<file path="config.mk">
export PLATFORM = ihp-sg13g2
export DESIGN_NAME = header_parser_flat
export DESIGN_NICKNAME = d
export VERILOG_FILES = /design/src/rtl/header_parser_pkg.sv /design/src/rtl/header_parser_if.sv /design/src/rtl/header_parser_sat_counter.sv /design/src/rtl/header_parser.sv /design/src/flat_wrapper.sv
export SDC_FILE = /design/constraint.sdc
export NUM_CORES = 1
export LEC_CHECK = 0
export BUFFER_PORTS_ARGS = -buffer_cell sg13g2_buf_4
export CAP_MARGIN = 10
export CORE_MARGIN = 20
export CORE_UTILIZATION = 50
export CTS_CLUSTER_DIAMETER = 40
export DETAILED_ROUTE_END_ITERATION = 8
export GPL_ROUTABILITY_DRIVEN = 0
export PLACE_DENSITY = 0.77
export SETUP_SLACK_MARGIN = 0.2
export SKIP_LAST_GASP = 1
export SYNTH_ARGS = -nofsm -noshare
export SYNTH_HDL_FRONTEND = slang
export SYNTH_SLANG_ARGS = --single-unit
</file>
<file path="constraint.sdc">
create_clock -name clk -period 2.85 [get_ports clk]
set_input_delay 0.7125 -clock clk [delete_from_list [all_inputs] [get_ports clk]]
set_output_delay 0.7125 -clock clk [all_outputs]
set_load 0.01 [all_outputs]
</file>
<file path="src/rtl/header_parser_pkg.sv">
// Shared definitions for the header engine: Ethernet/IPv4 constants, word
// indices, parser states and field-strobe bundle.
package header_engine_defs;

    localparam logic [15:0] ETHERTYPE_IPV4 = 16'h0800;
    localparam logic [7:0]  PROTO_TCP      = 8'd6;
    localparam logic [7:0]  PROTO_UDP      = 8'd17;

    // Word indices within the frame, word0 being the sop word.
    localparam logic [4:0] W_ETYPE = 5'd3;
    localparam logic [4:0] W_PROT  = 5'd5;
    localparam logic [4:0] W_SA    = 5'd7;
    localparam logic [4:0] W_DA    = 5'd8;

    typedef enum logic [1:0] {S_IDLE, S_ETH, S_IP, S_SKIP} state_t;

    typedef struct packed {
        logic soh;
        logic prot;
        logic sa;
        logic da;
        logic sp_dp;
        logic eoh;
        logic hdr_err;
    } strobes_t;

    // Word3 carries the ethertype followed by the IPv4 version/IHL byte.
    function automatic logic is_ipv4_hdr(input logic [31:0] w);
        return (w[31:16] == ETHERTYPE_IPV4) && (w[15:12] == 4'd4) && (w[11:8] >= 4'd5);
    endfunction

    function automatic logic has_ports(input logic [7:0] proto);
        return (proto == PROTO_TCP) || (proto == PROTO_UDP);
    endfunction

endpackage

</file>
<file path="src/rtl/header_parser_if.sv">
// Word-stream tap into the header parser and the field strobes it produces.
interface header_parser_if;
    logic [31:0] in_data;
    logic        in_valid;
    logic        in_sop;
    logic        in_eop;
    logic [31:0] data;
    logic        soh;
    logic        prot;
    logic        sa;
    logic        da;
    logic        sp_dp;
    logic        eoh;
    logic        hdr_err;

    modport master (
        output in_data, in_valid, in_sop, in_eop,
        input  data, soh, prot, sa, da, sp_dp, eoh, hdr_err
    );

    modport slave (
        input  in_data, in_valid, in_sop, in_eop,
        output data, soh, prot, sa, da, sp_dp, eoh, hdr_err
    );
endinterface

</file>
<file path="src/rtl/header_parser_sat_counter.sv">
// Statistics counter that sticks at all-ones instead of wrapping.
module sat_counter #(
    parameter int W = 16
) (
    input  logic         clk,
    input  logic         rst,
    input  logic         inc,
    output logic [W-1:0] count
);

    // NOTE: registers are written with <= so every flop samples pre-edge values.
    always_ff @(posedge clk or posedge rst) begin
        if (rst) begin
            count <= '0;
        end else if (inc && (count != '1)) begin
            count <= count + W'(1);
        end
    end

endmodule

</file>
<file path="src/rtl/header_parser.sv">
// Ethernet/IPv4 header walker: realigns IPv4 fields across the 2-byte
// Ethernet offset and emits one registered field strobe per cycle.
module header_parser
    import header_engine_defs::*;
#(
    parameter int CNT_W = 16
) (
    input  logic             clk,
    input  logic             rst,
    header_parser_if.slave   bus,
    output logic [CNT_W-1:0] pkt_cnt,
    output logic [CNT_W-1:0] ipv4_cnt,
    output logic [CNT_W-1:0] err_cnt
);

    state_t      state, state_n;
    logic [4:0]  wcnt, wcnt_n;
    logic [3:0]  ihl, ihl_n;
    logic [7:0]  proto, proto_n;
    logic [15:0] prev_lo;
    logic        eoh_pend, eoh_pend_n;
    logic        err_pend, err_pend_n;
    strobes_t    strb, strb_n;
    logic [31:0] data_q, data_n;
    logic [31:0] realigned;
    logic        sp_dp_word;
    logic        pkt_inc;

    assign realigned = {prev_lo, bus.in_data[31:16]};

    always_ff @(posedge clk or posedge rst) begin
        if (rst) begin
            state    <= S_IDLE;
            wcnt     <= '0;
            ihl      <= '0;
            proto    <= '0;
            prev_lo  <= '0;
            eoh_pend <= 1'b0;
            err_pend <= 1'b0;
            strb     <= '0;
            data_q   <= '0;
        end else begin
            state    <= state_n;
            wcnt     <= wcnt_n;
            ihl      <= ihl_n;
            proto    <= proto_n;
            eoh_pend <= eoh_pend_n;
            err_pend <= err_pend_n;
            strb     <= strb_n;
            data_q   <= data_n;
            if (bus.in_valid) prev_lo <= bus.in_data[15:0];
        end
    end

    // NOTE: every variable gets a default first so no path can infer a latch.
    always_comb begin
        state_n     = state;
        wcnt_n      = wcnt;
        ihl_n       = ihl;
        proto_n     = proto;
        data_n      = data_q;
        eoh_pend_n  = 1'b0;
        err_pend_n  = 1'b0;
        strb_n      = '0;
        strb_n.eoh     = eoh_pend;
        strb_n.hdr_err = err_pend;
        sp_dp_word  = 1'b0;
        pkt_inc     = 1'b0;

        if (bus.in_valid) begin
            wcnt_n = (wcnt == 5'd31) ? wcnt : wcnt + 5'd1;
            if (bus.in_sop) begin
                // A new frame always restarts the walk; an open IPv4 header is aborted.
                wcnt_n  = 5'd1;
                state_n = bus.in_eop ? S_IDLE : S_ETH;
                pkt_inc = bus.in_eop;
                if (state == S_IP) begin
                    strb_n.eoh     = 1'b1;
                    strb_n.hdr_err = 1'b1;
                end
            end else begin
                pkt_inc = bus.in_eop && (state != S_IDLE);
                case (state)
                    S_IDLE: wcnt_n = wcnt;
                    S_ETH: begin
                        if ((wcnt == W_ETYPE) && is_ipv4_hdr(bus.in_data)) begin
                            strb_n.soh = 1'b1;
                            data_n     = bus.in_data;
                            ihl_n      = bus.in_data[11:8];
                            state_n    = S_IP;
                            if (bus.in_eop) begin
                                eoh_pend_n = 1'b1;
                                err_pend_n = 1'b1;
                                state_n    = S_IDLE;
                            end
                        end else if (bus.in_eop) begin
                            state_n = S_IDLE;
                        end else if (wcnt == W_ETYPE) begin
                            state_n = S_SKIP;
                        end
                    end
                    S_IP: begin
                        sp_dp_word = (wcnt == ({1'b0, ihl} + 5'd4));
                        if (wcnt == W_PROT) begin
                            strb_n.prot = 1'b1;
                            data_n      = bus.in_data;
                            proto_n     = bus.in_data[7:0];
                        end else if (wcnt == W_SA) begin
                            strb_n.sa = 1'b1;
                            data_n    = realigned;
                        end else if (wcnt == W_DA) begin
                            strb_n.da = 1'b1;
                            data_n    = realigned;
                        end else if (sp_dp_word) begin
                            strb_n.sp_dp = 1'b1;
                            data_n       = has_ports(proto) ? realigned : 32'h0;
                            eoh_pend_n   = 1'b1;
                            state_n      = bus.in_eop ? S_IDLE : S_SKIP;
                        end
                        if (bus.in_eop && !sp_dp_word) begin
                            eoh_pend_n = 1'b1;
                            err_pend_n = 1'b1;
                            state_n    = S_IDLE;
                        end
                    end
                    S_SKIP: if (bus.in_eop) state_n = S_IDLE;
                    default: state_n = S_IDLE;
                endcase
            end
        end
    end

    assign bus.data    = data_q;
    assign bus.soh     = strb.soh;
    assign bus.prot    = strb.prot;
    assign bus.sa      = strb.sa;
    assign bus.da      = strb.da;
    assign bus.sp_dp   = strb.sp_dp;
    assign bus.eoh     = strb.eoh;
    assign bus.hdr_err = strb.hdr_err;

    sat_counter #(.W(CNT_W)) u_pkt_cnt  (.clk(clk), .rst(rst), .inc(pkt_inc),        .count(pkt_cnt));
    sat_counter #(.W(CNT_W)) u_ipv4_cnt (.clk(clk), .rst(rst), .inc(strb_n.soh),     .count(ipv4_cnt));
    sat_counter #(.W(CNT_W)) u_err_cnt  (.clk(clk), .rst(rst), .inc(strb_n.hdr_err), .count(err_cnt));

endmodule

</file>
<file path="src/flat_wrapper.sv">
// flat-port wrapper written by rule: the top's interface ports become plain ports
module header_parser_flat import header_engine_defs::*;
#(
    parameter int CNT_W = 16
)
  (clk, rst, pkt_cnt, ipv4_cnt, err_cnt, bus_in_data, bus_in_valid, bus_in_sop, bus_in_eop, bus_data, bus_soh, bus_prot, bus_sa, bus_da, bus_sp_dp, bus_eoh, bus_hdr_err);
  header_parser_if bus_i ();
  input  logic clk;
  input  logic rst;
  output logic [CNT_W-1:0] pkt_cnt;
  output logic [CNT_W-1:0] ipv4_cnt;
  output logic [CNT_W-1:0] err_cnt;
  input wire logic [$bits(bus_i.in_data)-1:0] bus_in_data;
  input wire logic [$bits(bus_i.in_valid)-1:0] bus_in_valid;
  input wire logic [$bits(bus_i.in_sop)-1:0] bus_in_sop;
  input wire logic [$bits(bus_i.in_eop)-1:0] bus_in_eop;
  output wire logic [$bits(bus_i.data)-1:0] bus_data;
  output wire logic [$bits(bus_i.soh)-1:0] bus_soh;
  output wire logic [$bits(bus_i.prot)-1:0] bus_prot;
  output wire logic [$bits(bus_i.sa)-1:0] bus_sa;
  output wire logic [$bits(bus_i.da)-1:0] bus_da;
  output wire logic [$bits(bus_i.sp_dp)-1:0] bus_sp_dp;
  output wire logic [$bits(bus_i.eoh)-1:0] bus_eoh;
  output wire logic [$bits(bus_i.hdr_err)-1:0] bus_hdr_err;
  assign bus_i.in_data = bus_in_data;
  assign bus_i.in_valid = bus_in_valid;
  assign bus_i.in_sop = bus_in_sop;
  assign bus_i.in_eop = bus_in_eop;
  assign bus_data = bus_i.data;
  assign bus_soh = bus_i.soh;
  assign bus_prot = bus_i.prot;
  assign bus_sa = bus_i.sa;
  assign bus_da = bus_i.da;
  assign bus_sp_dp = bus_i.sp_dp;
  assign bus_eoh = bus_i.eoh;
  assign bus_hdr_err = bus_i.hdr_err;
  header_parser #(.CNT_W(CNT_W)) u_core (.clk(clk), .rst(rst), .bus(bus_i), .pkt_cnt(pkt_cnt), .ipv4_cnt(ipv4_cnt), .err_cnt(err_cnt));
endmodule
</file>
==> results of run 1 <==
==> through the flow <==
| step | area, um^2 | util (%) | worst slack [ps] |
|---|---|---|---|
| 3_5_place_dp | 12800 | 59.8 | 544 |
| 4_1_cts | 14300 | 66.9 | 894 |
| 6_report | 14300 | 66.9 | 869 |
| 2_1_floorplan | 11100 | - | 842 |
| 3_3_place_gp | 12800 | 59.8 | 626 |
| 5_1_grt | 14300 | 66.9 | 801 |
==> power groups by stage <==
stage	Sequential, mW	Clock (mW)	Combinational, mW
3_5_place_dp	3.08	0	1.30
6_report	3.06	2.30	1.31
2_1_floorplan	3.04	0	0.769
5_1_grt	3.10	2.41	1.42
3_3_place_gp	3.07	0	1.27
4_1_cts	3.07	2.32	1.31
==> cell usage in the layout, fill, tap and decap left out, types with 12 or more instances in the layout <==
cell	n
sg13g2_inv_1	24
sg13g2_nor2_1	16
sg13g2_nor3_1	15
sg13g2_mux2_1	66
sg13g2_nand3_1	20
sg13g2_buf_8	33
sg13g2_nand2_1	90
sg13g2_dfrbpq_1	124
sg13g2_buf_16	16
sg13g2_buf_1	45
sg13g2_a21oi_1	12
sg13g2_xnor2_1	28
sg13g2_buf_4	123
sg13g2_o21ai_1	42
sg13g2_xor2_1	14
sg13g2_nand2b_1	14
==> worst max-delay path by stage <==
stage / endpoint / slack, ps / cells past startpoint
final: u_core.bus.data[19]$_DFFE_PP0P_ / 870 / 9
after global routing: u_core.bus.data[19]$_DFFE_PP0P_ / 800 / 9
after CTS: u_core.bus.data[19]$_DFFE_PP0P_ / 890 / 9
after detailed placement: u_core.bus.data[19]$_DFFE_PP0P_ / 540 / 9
after global placement: u_core.bus.data[18]$_DFFE_PP0P_ / 630 / 9
after floorplan: u_core.bus.da$_DFF_PP0_ / 840 / 1
==> registers in the layout (all words and copies together) (netlist names), 2 cells and up <==
name and flops:
u_core.bus.data 32, u_core.ihl 4, u_core.prev_lo 16, u_core.proto 8, u_core.state 2, u_core.u_err_cnt.count 16
u_core.u_ipv4_cnt.count 16, u_core.u_pkt_cnt.count 16, u_core.wcnt 5
==> cell families after synthesis <==
| family | share of synthesized area [%] |
|---|---|
| flip-flops | 54.8 |
| buffers and inverters | 4.97 |
| XOR/XNOR | 5.49 |
| AND/OR/NAND/NOR | 18.8 |
| AO/OA/AOI/OAI | 5.22 |
| multiplexers | 10.8 |
==> routing by layer <==
metal | part of all wire, % | GRT usage (%) | vias up | wire length, um
Metal1 | - | - | 2428 | -
Metal5 | 0 | 0 | - | 0
Metal2 | 54 | 22.1 | 2134 | 12200
Metal3 | 44 | 13.2 | 112 | 9870
Metal4 | 2.5 | 0 | 0 | 567
==> area by class of cell <==
class / instances / share of cell area [%]
multi-input combinational: 394 / 31.2
timing repair buffer: 169 / 14.8
clock buffer: 49 / 10.5
clock inverter: 4 / 0.152
inverter: 21 / 0.812
sequential: 124 / 42.5
==> worst max-delay path, cell delays in order <==
cell            delay (ps)
sg13g2_buf_4            60
sg13g2_nor4_2          160
sg13g2_and4_1          210
sg13g2_nand4_1         200
sg13g2_or2_1           170
sg13g2_a21o_1          180
sg13g2_buf_1           160
sg13g2_buf_1           170
sg13g2_mux2_1          170
==> impl_metrics.prom, run 1 <==
# TYPE chip_impl_metric gauge
chip_impl_metric{name="worst_ir_drop_vdd",unit="mV"} 4.27
chip_impl_metric{name="power.leakage",unit="nW"} 562
chip_impl_metric{name="cts_hold_repair.buffers",unit=""} 0
chip_impl_metric{name="max_fanout_violation_count",unit=""} 1
chip_impl_metric{name="reg2reg_setup_slack",unit="ps"} 1070
chip_impl_metric{name="final_cycle_utilization_of_the_critical_path",unit="%"} 69.5
chip_impl_metric{name="ctsResizeCount",unit=""} 0
chip_impl_info{name="critical_path.startpoint",value="bus_in_data[18]"} 1
chip_impl_metric{name="final_period_minus_worst_setup_slack",unit="ps"} 1980
chip_impl_metric{name="dieWidth",unit="um"} 189
chip_impl_info{name="reg2reg_to",value="u_core.bus.data[19]$_DFFE_PP0P_"} 1
chip_impl_metric{name="post-layout-total-power",unit="mW"} 6.67
chip_impl_info{name="ys_top_cells_by_area",value="sg13g2_dfrbpq_1 (55%), sg13g2_mux2_1 (11%), sg13g2_nand2_1 (5.9%), sg13g2_xnor2_1 (3.7%), sg13g2_o21ai_1 (3.4%)"} 1
chip_impl_metric{name="detailed_place_hpwl",unit="um"} 17800
chip_impl_metric{name="pwr-share-seq",unit="%"} 46.0
chip_impl_metric{name="grt_antenna_before_repair",unit=""} 0
chip_impl_metric{name="hold_slack",unit="ps"} 265
chip_impl_metric{name="tightest_slew",unit="ps"} 397
chip_impl_metric{name="post-route-drc-count",unit=""} 0
chip_impl_info{name="clock_tree_from_tritoncts",value="done"} 1
chip_impl_info{name="cts_root_buffer",value="sg13g2_buf_8"} 1
chip_impl_metric{name="power_switching_share",unit="%"} 22.6
chip_impl_metric{name="synth_cell_types",unit=""} 33
chip_impl_metric{name="cts-buffers-inserted",unit=""} 49
chip_impl_metric{name="core.rowCount",unit=""} 38
chip_impl_info{name="run_status",value="complete, but fails checks"} 1
chip_impl_info{name="synth.most_common_cell",value="sg13g2_dfrbpq_1"} 1
chip_impl_metric{name="drive_gt1_share",unit="%"} 24.4
chip_impl_metric{name="synth_area",unit="mm^2"} 0.0111
chip_impl_metric{name="clockPowerShare",unit="%"} 34.5
chip_impl_metric{name="synth.yosys.warnings",unit=""} 1
chip_impl_metric{name="timing.max_slew.rel_slack",unit="%"} 84.2
chip_impl_info{name="worstSetupEndpointType",value="flip-flop"} 1
chip_impl_info{name="startpoint_class",value="input port"} 1
chip_impl_info{name="post-synth-top-area-cell",value="sg13g2_dfrbpq_1"} 1
chip_impl_metric{name="antenna_violating_nets_post_route",unit=""} 0
chip_impl_metric{name="multi_input_gate_area",unit="mm^2"} 0.00447
chip_impl_metric{name="drt-vias-per-instance",unit=""} 6.14
chip_impl_metric{name="numPlacedInstances",unit=""} 708
chip_impl_info{name="leading_post_synthesis_cells_by_instance_count",value="sg13g2_dfrbpq_1 (124), sg13g2_nand2_1 (90), sg13g2_mux2_1 (66), sg13g2_o21ai_1 (42), sg13g2_xnor2_1 (28)"} 1
chip_impl_info{name="rsz0062_at_grt",value="no"} 1
chip_impl_metric{name="start_util",unit="%"} 51.9
chip_impl_metric{name="seq_area",unit="mm^2"} 0.00607
chip_impl_metric{name="port_buffers",unit=""} 123
chip_impl_metric{name="well_tap_count",unit=""} 0
chip_impl_metric{name="fillCellCount",unit=""} 989
chip_impl_metric{name="power_per_cell_area",unit="mW/mm^2"} 466
chip_impl_metric{name="grt_pass1_vias",unit=""} 4970
chip_impl_metric{name="syn-instance-count",unit=""} 571
chip_impl_info{name="min-delay-start",value="u_core.eoh_pend$_DFF_PP0_"} 1
chip_impl_info{name="worstHoldEndpoint",value="u_core.bus.eoh$_DFF_PP0_"} 1
chip_impl_metric{name="slew_viol_final",unit=""} 0
chip_impl_metric{name="first_iter_violations",unit=""} 282
chip_impl_metric{name="total_negative_slack",unit="ps"} 0
chip_impl_metric{name="clock_sinks",unit=""} 124
chip_impl_metric{name="grt_max_degree",unit=""} 17
chip_impl_metric{name="clk_latency_worst_skew_pair",unit="ps"} 360
chip_impl_metric{name="chip_height",unit="um"} 189
chip_impl_metric{name="finalSetupViolations",unit=""} 0
chip_impl_metric{name="p_sw",unit="mW"} 1.51
chip_impl_info{name="reg2reg_from",value="u_core.wcnt[3]$_DFFE_PP0P_"} 1
chip_impl_metric{name="clock_tree.htree_level_count",unit=""} 5
chip_impl_metric{name="postCtsSetupBuffers",unit=""} 0
chip_impl_metric{name="fin_worst_skew",unit="ps"} 6.11
chip_impl_metric{name="drt_first_pass_iters",unit=""} 4
chip_impl_metric{name="netlist.area_leader.share",unit="%"} 54.8
chip_impl_info{name="failing_checks",value="max-fanout violations"} 1
chip_impl_info{name="worstSetupPathType",value="input port to flip-flop"} 1
chip_impl_metric{name="wp_data_arrival",unit="ps"} 2220
chip_impl_metric{name="average_size_of_a_mapped_cell",unit="um^2"} 19.4
chip_impl_info{name="worst_hold_path_type",value="flip-flop to flip-flop"} 1
chip_impl_metric{name="clock_tree.buffer_depth",unit=""} 3
chip_impl_metric{name="drv.max_cap_violation_count",unit=""} 0
chip_impl_metric{name="layout.cells.non_filler",unit=""} 761
chip_impl_metric{name="layout-area-overhead-vs-synth",unit="%"} 28.9
chip_impl_metric{name="grt_first_pass_wirelength",unit="um"} 35100
chip_impl_metric{name="design.die.area",unit="mm^2"} 0.0357
chip_impl_metric{name="synth-seq-cells",unit=""} 124
chip_impl_metric{name="critPathRequiredTime",unit="ps"} 3080
chip_impl_metric{name="worst_hold_path.num_cells",unit=""} 1
chip_impl_metric{name="synth_seq_area_share",unit="%"} 54.8
chip_impl_metric{name="report.final.hold_viol_count",unit=""} 0
chip_impl_metric{name="internal_power",unit="mW"} 5.16
chip_impl_metric{name="cts.clk_slew.worst_paths",unit="ps"} 20
chip_impl_metric{name="power.combinational.fraction",unit="%"} 19.6
chip_impl_metric{name="core-area",unit="mm^2"} 0.0214
chip_impl_metric{name="grt_util_all_layers",unit="%"} 8.55
chip_impl_metric{name="r2r.worst_path.cells",unit=""} 8
chip_impl_metric{name="wirelength",unit="um"} 22700
chip_impl_metric{name="ios",unit=""} 124
chip_impl_metric{name="net_count_of_the_finished_layout",unit=""} 796
chip_impl_metric{name="vias",unit=""} 4674
chip_impl_metric{name="critical_path_fanout_max",unit=""} 6
chip_impl_info{name="synth-main-ff-cell",value="sg13g2_dfrbpq_1"} 1
chip_impl_metric{name="routedWlPerCell",unit="um"} 29.8
chip_impl_metric{name="net_count_synth",unit=""} 608
chip_impl_metric{name="max_clock_freq",unit="MHz"} 505
chip_impl_metric{name="globalRouteOverflowTotal",unit=""} 0
chip_impl_metric{name="insertedDiodeCount",unit=""} 0
No activity file was read; power rests on OpenSTA's default activity.
==> run 2, diff against run 1 <==
- CORE_UTILIZATION: 50 -> 54
- PLACE_DENSITY: 0.77 -> 0.8
- clock period: 2.85 -> 2 ns (I/O delays scaled with it)
==> run 2 against run 1 <==
The run still ends with max-fanout violations unresolved. Sequential cell count stayed put. Combinational power is 44% higher. First-iteration DRC count is 6.0% lower. Register-to-register slack worse by 730 ps. Critical endpoint is now u_core.bus.data[30]$_DFFE_PP0P_. Final cell count is 0.92% higher. Wire length is 0.96% higher. Sequential share of layout area is 0.28 points lower. Non-clock buffer count is 7 higher. Via count is 2.8% higher. Die area is 5.9% lower. Critical path depth is 2 lower. Power is 44% higher.
==> impl_metrics.prom, run 2 (same netlist as run 1, synthesis figures left out) <==
# TYPE chip_impl_metric gauge
chip_impl_metric{name="layout-area-overhead-vs-synth",unit="%"} 29.8
chip_impl_metric{name="drt_first_pass_iters",unit=""} 4
chip_impl_metric{name="grt_max_degree",unit=""} 17
chip_impl_metric{name="wl_metal4",unit="um"} 1010
chip_impl_info{name="cts_root_buffer",value="sg13g2_buf_8"} 1
chip_impl_info{name="clock_tree_from_tritoncts",value="done"} 1
chip_impl_metric{name="clk_latency_worst_skew_pair",unit="ps"} 360
chip_impl_metric{name="globalRouteOverflowTotal",unit=""} 0
chip_impl_metric{name="postCtsSetupBuffers",unit=""} 0
chip_impl_metric{name="cts_hold_repair.buffers",unit=""} 0
chip_impl_metric{name="critPathRequiredTime",unit="ps"} 2240
chip_impl_metric{name="slew_viol_final",unit=""} 0
chip_impl_metric{name="grt_util_all_layers",unit="%"} 9.23
chip_impl_metric{name="report.final.hold_viol_count",unit=""} 0
chip_impl_metric{name="clock_sinks",unit=""} 124
chip_impl_metric{name="max_fanout_violation_count",unit=""} 1
chip_impl_metric{name="routed-wl-metal3",unit="um"} 9830
chip_impl_metric{name="largest_register_ff_count",unit=""} 32
chip_impl_info{name="startpoint_class",value="flip-flop"} 1
chip_impl_metric{name="worst_ir_drop_vdd",unit="mV"} 7.77
chip_impl_metric{name="dieWidth",unit="um"} 183
chip_impl_metric{name="clockPowerShare",unit="%"} 34.7
chip_impl_metric{name="fillCellCount",unit=""} 837
chip_impl_metric{name="power.combinational.fraction",unit="%"} 19.7
chip_impl_metric{name="internal_power",unit="mW"} 7.38
chip_impl_metric{name="post-route-drc-count",unit=""} 0
chip_impl_metric{name="fin_worst_skew",unit="ps"} 9.29
chip_impl_metric{name="antenna_violating_nets_post_route",unit=""} 0
chip_impl_metric{name="final_period_minus_worst_setup_slack",unit="ps"} 1660
chip_impl_metric{name="grt_pass1_vias",unit=""} 5047
chip_impl_metric{name="power.leakage",unit="nW"} 483
chip_impl_info{name="layout.cells.most_common",value="sg13g2_buf_4"} 1
chip_impl_metric{name="clock_tree.buffer_depth",unit=""} 3
chip_impl_metric{name="clock_tree.htree_level_count",unit=""} 5
chip_impl_metric{name="drv.max_cap_violation_count",unit=""} 0
chip_impl_metric{name="vias",unit=""} 4806
chip_impl_metric{name="well_tap_count",unit=""} 0
chip_impl_metric{name="wp_data_arrival",unit="ps"} 1890
chip_impl_metric{name="routedLengthmetal2",unit="um"} 12100
chip_impl_metric{name="start_util",unit="%"} 55.5
chip_impl_metric{name="cts.clk_slew.worst_paths",unit="ps"} 20
chip_impl_metric{name="p_sw",unit="mW"} 2.20
chip_impl_metric{name="net_count_of_the_finished_layout",unit=""} 803
chip_impl_metric{name="tightest_slew",unit="ps"} 385
chip_impl_metric{name="post-layout-total-power",unit="mW"} 9.57
chip_impl_info{name="most-common-layout-cells",value="sg13g2_buf_4 (126), sg13g2_dfrbpq_1 (124), sg13g2_nand2_1 (90), sg13g2_mux2_1 (66), sg13g2_buf_1 (48)"} 1
chip_impl_info{name="critical_path.startpoint",value="u_core.wcnt[3]$_DFFE_PP0P_"} 1
chip_impl_metric{name="critical_path_fanout_max",unit=""} 8
chip_impl_info{name="min-delay-start",value="u_core.eoh_pend$_DFF_PP0_"} 1
chip_impl_metric{name="pwr-share-seq",unit="%"} 45.6
chip_impl_metric{name="finalSetupViolations",unit=""} 0
chip_impl_metric{name="drive_gt1_share",unit="%"} 24.9
chip_impl_metric{name="insertedDiodeCount",unit=""} 0
chip_impl_metric{name="routedWlPerCell",unit="um"} 29.8
chip_impl_metric{name="chip_height",unit="um"} 183
chip_impl_metric{name="power_switching_share",unit="%"} 22.9
chip_impl_metric{name="detailed_place_hpwl",unit="um"} 17300
chip_impl_metric{name="drt-vias-per-instance",unit=""} 6.26
chip_impl_metric{name="ctsResizeCount",unit=""} 0
chip_impl_metric{name="core.rowCount",unit=""} 37
chip_impl_metric{name="grt_first_pass_wirelength",unit="um"} 35500
chip_impl_metric{name="final_cycle_utilization_of_the_critical_path",unit="%"} 82.8
chip_impl_metric{name="timing.max_slew.rel_slack",unit="%"} 84.6
chip_impl_metric{name="cts-buffers-inserted",unit=""} 49
chip_impl_info{name="failing_checks",value="max-fanout violations"} 1
chip_impl_metric{name="design.die.area",unit="mm^2"} 0.0336
chip_impl_info{name="worst_hold_path_type",value="flip-flop to flip-flop"} 1
chip_impl_metric{name="power_per_cell_area",unit="mW/mm^2"} 665
chip_impl_info{name="run_status",value="complete, but fails checks"} 1
chip_impl_metric{name="port_buffers",unit=""} 123
chip_impl_metric{name="grt_antenna_before_repair",unit=""} 0
chip_impl_metric{name="core-area",unit="mm^2"} 0.0200
chip_impl_info{name="worstSetupPathType",value="flip-flop to flip-flop"} 1
chip_impl_metric{name="first_iter_violations",unit=""} 265
chip_impl_metric{name="wirelength",unit="um"} 22900
chip_impl_metric{name="ios",unit=""} 124
chip_impl_info{name="worstSetupEndpointType",value="flip-flop"} 1
chip_impl_metric{name="total_negative_slack",unit="ps"} 0
chip_impl_metric{name="hold_slack",unit="ps"} 263
chip_impl_info{name="rsz0062_at_grt",value="no"} 1
chip_impl_info{name="reg2reg_from",value="u_core.wcnt[3]$_DFFE_PP0P_"} 1
chip_impl_metric{name="max_clock_freq",unit="MHz"} 604
[run 2: changes by cell type in the layout (fill, tap and decap cells not counted)]
| cell | previous run | this run |
|---|---|---|
| sg13g2_buf_8 | 33 | 34 |
| sg13g2_nand2b_1 | 14 | 13 |
| sg13g2_buf_4 | 123 | 126 |
| sg13g2_buf_1 | 45 | 48 |
| sg13g2_nand2b_2 | 0 | 1 |
[run 2: final cells by class]
cell class                 count  area, um^2  area share, %
sequential                   124        6070           42.2
multi-input combinational    394        4470           31.1
clock inverter                 4        21.8          0.151
timing repair buffer         176        2210           15.3
clock buffer                  49        1500           10.4
inverter                      21         116          0.806
[run 2: path summary, 6_finish.rpt]
check                                                          to  slack (ps)  cells after the start
min in group asynchronous             u_core.state[1]$_DFFE_PP0P_         390                      2
max in group asynchronous  u_core.u_ipv4_cnt.count[1]$_DFFE_PP0P_        1030                      5
max                               u_core.bus.data[30]$_DFFE_PP0P_         340                      7
min                                      u_core.bus.eoh$_DFF_PP0_         260                      1
min reg2reg                              u_core.bus.eoh$_DFF_PP0_         260                      1
max reg2reg                       u_core.bus.data[30]$_DFFE_PP0P_         340                      7
[run 2: power groups by stage]
| stage | sequential [mW] | clock (mW) | combinational (mW) |
|---|---|---|---|
| floorplan | 4.33 | 0 | 1.10 |
| global placement | 4.37 | 0 | 1.84 |
| detailed placement | 4.38 | 0 | 1.88 |
| CTS | 4.37 | 3.34 | 1.90 |
| global route | 4.42 | 3.46 | 2.05 |
| finish | 4.37 | 3.32 | 1.89 |
[run 2: worst max-delay path, stage by stage (launching register included)]
cell and delay (ps):
sg13g2_dfrbpq_1 280, sg13g2_xor2_1 170, sg13g2_mux2_1 190, sg13g2_nor4_2 230, sg13g2_nor3_1 100, sg13g2_a21o_1 260
sg13g2_buf_4 170, sg13g2_mux2_1 150
[run 2: per-layer routing]
metal	vias up	track usage (%)	part of all wire, %
Metal1	2449	-	-
Metal2	2203	24.0	53
Metal3	154	13.9	43
Metal4	0	0.175	4.4
Metal5	-	0	0
[run 2: stage by stage]
step | worst slack [ps] | instances | cell area (um^2) | util, %
CTS | 323 | 768 | 14400 | 72.0
finish | 345 | 768 | 14400 | 72.0
global placement | 85.7 | 715 | 12900 | 64.3
detailed placement | 67.5 | 715 | 12900 | 64.3
global route | 205 | 768 | 14400 | 72.0
floorplan | 205 | 571 | 11100 | -
==> run 3, diff against run 2 <==
- CORE_UTILIZATION: 54 -> 50
- PLACE_DENSITY: 0.8 -> 0.77
- clock period: 2 -> 1.5 ns (I/O delays scaled with it)
==> run 3 against run 2 <==
The run still ends with max-fanout violations unresolved. Maximum frequency increased by 19%. Clock power increased by 32%. Sequential share of layout area decreased by 2.9 points. Global-route usage decreased by 0.55 points. Combinational power increased by 56%. Count of clock-buffer cells in the layout unchanged. Register-to-register slack got worse by 230 ps. First-iteration DRC count increased by 21%. Clock skew increased by 3.6 ps. Final cell count increased by 11%. Critical endpoint is now u_core.bus.data[10]$_DFFE_PP0P_. Largest power group unchanged.
==> impl_metrics.prom, run 3 (same netlist as run 1, synthesis figures left out) <==
# TYPE chip_impl_metric gauge
chip_impl_metric{name="start_util",unit="%"} 51.9
chip_impl_metric{name="cp.buffers_inverters",unit=""} 1
chip_impl_info{name="worst_hold_path_type",value="input port to flip-flop"} 1
chip_impl_info{name="reg2reg_from",value="u_core.wcnt[2]$_DFFE_PP0P_"} 1
chip_impl_metric{name="dieWidth",unit="um"} 189
chip_impl_metric{name="reg2reg_setup_slack",unit="ps"} 110
chip_impl_info{name="startpoint_class",value="flip-flop"} 1
chip_impl_metric{name="core.rowCount",unit=""} 38
chip_impl_metric{name="fin_worst_skew",unit="ps"} 12.9
chip_impl_info{name="critPathMostFrequentCell",value="sg13g2_or2_1"} 1
chip_impl_metric{name="wp_data_arrival",unit="ps"} 1640
chip_impl_info{name="reg2reg_to",value="u_core.bus.data[10]$_DFFE_PP0P_"} 1
chip_impl_metric{name="net_count_of_the_finished_layout",unit=""} 885
chip_impl_info{name="failing_checks",value="max-fanout violations"} 1
chip_impl_metric{name="layout-area-overhead-vs-synth",unit="%"} 39.8
chip_impl_metric{name="timing.max_slew.rel_slack",unit="%"} 88.9
chip_impl_metric{name="grt_util_all_layers",unit="%"} 8.68
chip_impl_metric{name="power.leakage",unit="nW"} 521
chip_impl_metric{name="r2r.worst_path.cells",unit=""} 7
chip_impl_metric{name="insertedDiodeCount",unit=""} 0
chip_impl_metric{name="drv.max_cap_violation_count",unit=""} 0
chip_impl_metric{name="place_worst_setup_slack",unit="ps"} -233
chip_impl_metric{name="critPathRequiredTime",unit="ps"} 1750
chip_impl_info{name="rsz0062_at_grt",value="yes"} 1
chip_impl_metric{name="worst_ir_drop_vdd",unit="mV"} 12.3
chip_impl_metric{name="antenna_violating_nets_post_route",unit=""} 0
chip_impl_metric{name="first_iter_violations",unit=""} 321
chip_impl_info{name="worstSetupPathType",value="flip-flop to flip-flop"} 1
chip_impl_metric{name="design.die.area",unit="mm^2"} 0.0357
chip_impl_metric{name="final_util",unit="%"} 72.5
chip_impl_info{name="run_status",value="complete, but fails checks"} 1
chip_impl_metric{name="tightest_slew",unit="ps"} 278
chip_impl_metric{name="detailed_place_hpwl",unit="um"} 17800
chip_impl_metric{name="power_per_cell_area",unit="mW/mm^2"} 846
chip_impl_metric{name="total_negative_slack",unit="ps"} 0
chip_impl_metric{name="finalSetupViolations",unit=""} 0
chip_impl_metric{name="cts-buffers-inserted",unit=""} 49
chip_impl_metric{name="wirelength",unit="um"} 23500
chip_impl_metric{name="report.final.hold_viol_count",unit=""} 0
chip_impl_metric{name="post-route-drc-count",unit=""} 0
chip_impl_metric{name="grt_first_pass_wirelength",unit="um"} 36100
chip_impl_metric{name="critical_path_fanout_max",unit=""} 8
chip_impl_metric{name="cts_hold_repair.buffers",unit=""} 0
chip_impl_metric{name="slew_viol_final",unit=""} 0
chip_impl_metric{name="vias",unit=""} 5098
chip_impl_info{name="cts_root_buffer",value="sg13g2_buf_8"} 1
chip_impl_metric{name="drive_gt1_share",unit="%"} 29.4
chip_impl_metric{name="max_clock_freq",unit="MHz"} 720
chip_impl_metric{name="clock_tree.htree_level_count",unit=""} 5
chip_impl_metric{name="crit_path_max_incr_delay",unit="ps"} 230
chip_impl_metric{name="finish.instance_area",unit="mm^2"} 0.0155
chip_impl_info{name="worstSetupEndpointType",value="flip-flop"} 1
chip_impl_metric{name="final_period_minus_worst_setup_slack",unit="ps"} 1390
chip_impl_metric{name="worst_hold_path.num_cells",unit=""} 3
chip_impl_info{name="worstHoldEndpoint",value="u_core.proto[4]$_DFFE_PP0P_"} 1
chip_impl_info{name="most-common-layout-cells",value="sg13g2_buf_4 (131), sg13g2_dfrbpq_1 (118), sg13g2_buf_1 (99), sg13g2_nand2_1 (88), sg13g2_mux2_1 (66)"} 1
chip_impl_metric{name="grt_max_degree",unit=""} 17
chip_impl_info{name="critical-path-top-delay-family",value="simple AND/OR/NAND/NOR gates"} 1
chip_impl_metric{name="globalRouteOverflowTotal",unit=""} 0
chip_impl_metric{name="well_tap_count",unit=""} 0
chip_impl_metric{name="drt-vias-per-instance",unit=""} 6.00
chip_impl_metric{name="clock_tree.buffer_depth",unit=""} 3
chip_impl_metric{name="largest_register_ff_count",unit=""} 32
chip_impl_metric{name="port_buffers",unit=""} 123
chip_impl_metric{name="routedWlPerCell",unit="um"} 27.6
chip_impl_info{name="critical_path.slowest_cell",value="sg13g2_a21o_2"} 1
chip_impl_info{name="cp_cell_sequence",value="or2_1, nor3_2, nand4_1, or2_1, a21o_2, buf_4, mux2_1"} 1
chip_impl_metric{name="drt_first_pass_iters",unit=""} 4
chip_impl_metric{name="ios",unit=""} 124
chip_impl_metric{name="postLayoutSetupSlackWorst",unit="ps"} 111
chip_impl_info{name="layout.cells.most_common",value="sg13g2_buf_4"} 1
chip_impl_metric{name="final_cycle_utilization_of_the_critical_path",unit="%"} 92.6
chip_impl_info{name="min-delay-start",value="bus_in_data[4]"} 1
chip_impl_metric{name="grt_pass1_vias",unit=""} 5281
chip_impl_metric{name="cts.clk_slew.worst_paths",unit="ps"} 20
chip_impl_metric{name="grt_antenna_before_repair",unit=""} 0
chip_impl_metric{name="max_fanout_violation_count",unit=""} 1
chip_impl_info{name="clock_tree_from_tritoncts",value="done"} 1
chip_impl_metric{name="clk_latency_worst_skew_pair",unit="ps"} 370
chip_impl_metric{name="chip_height",unit="um"} 189
chip_impl_metric{name="core-area",unit="mm^2"} 0.0214
chip_impl_metric{name="dpl-instance-area",unit="mm^2"} 0.0133
chip_impl_metric{name="clock_sinks",unit=""} 124
## run 3: changes by cell type in the layout (fill, tap and decap cells not counted), sizes merged
cell | previous run | this run
buf | 225 | 307
## run 3: repair_timing
| item | in CTS | in global routing |
|---|---|---|
| resized for setup | 28 | 32 |
| cloned | 0 | 0 |
| setup endpoints to repair | 74 | 71 |
| setup buffers | 15 | 17 |
| pin swaps | 8 | 27 |
## run 3: report_power, final
group | switching [mW] | total [mW] | internal (mW)
clock network | 1.22 | 4.38 | 3.16
logic | 1.40 | 2.94 | 1.54
registers | 0.366 | 5.80 | 5.43
## run 3: layout make-up
cell class | instances | area [um^2]
clock buffers | 49 | 1500
clock inverters | 4 | 21.8
fillers | 873 | 5870
inverters | 21 | 120
multi-input cells | 394 | 4590
flip-flops and latches | 124 | 6090
repair buffers | 258 | 3190
## run 3: how the worst max path moves through the flow
stage	start	to	slack, ps	depth (start not counted)
floorplan	bus_in_data[18]	u_core.bus.data[0]$_DFFE_PP0P_	-60	9
global placement	bus_in_data[18]	u_core.bus.data[30]$_DFFE_PP0P_	-190	8
detailed placement	bus_in_data[18]	u_core.bus.data[7]$_DFFE_PP0P_	-230	8
CTS	u_core.wcnt[0]$_DFFE_PP0P_	u_core.bus.data[0]$_DFFE_PP0P_	160	8
global route	u_core.wcnt[2]$_DFFE_PP0P_	u_core.u_ipv4_cnt.count[2]$_DFFE_PP0P_	60	9
finish	u_core.wcnt[2]$_DFFE_PP0P_	u_core.bus.data[10]$_DFFE_PP0P_	110	7
## run 3: routing by layer
metal | up-vias | track usage (%) | wire length (um)
Metal1 | 2603 | - | -
Metal2 | 2380 | 22.4 | 12900
Metal3 | 115 | 13.3 | 10000
Metal4 | 0 | 0.0870 | 584
Metal5 | - | 0 | 0
## run 3: worst register-to-register path, delay by kind of cell (launching register included)
kind            cells  stage delay [ps]
compound gates      1              230
buf+inv             1              130
flops               1              210
mux                 1              130
simple gates        4              570
## run 3: per-stage QoR
step / instances / power (mW) / hold slack [ps]
finish: 850 / 13.1 / 194
global route: 850 / 13.6 / 168
CTS: 833 / 13.1 / 177
detailed placement: 765 / 8.60 / 266
global placement: 765 / 8.49 / 262
floorplan: 571 / 7.23 / 255
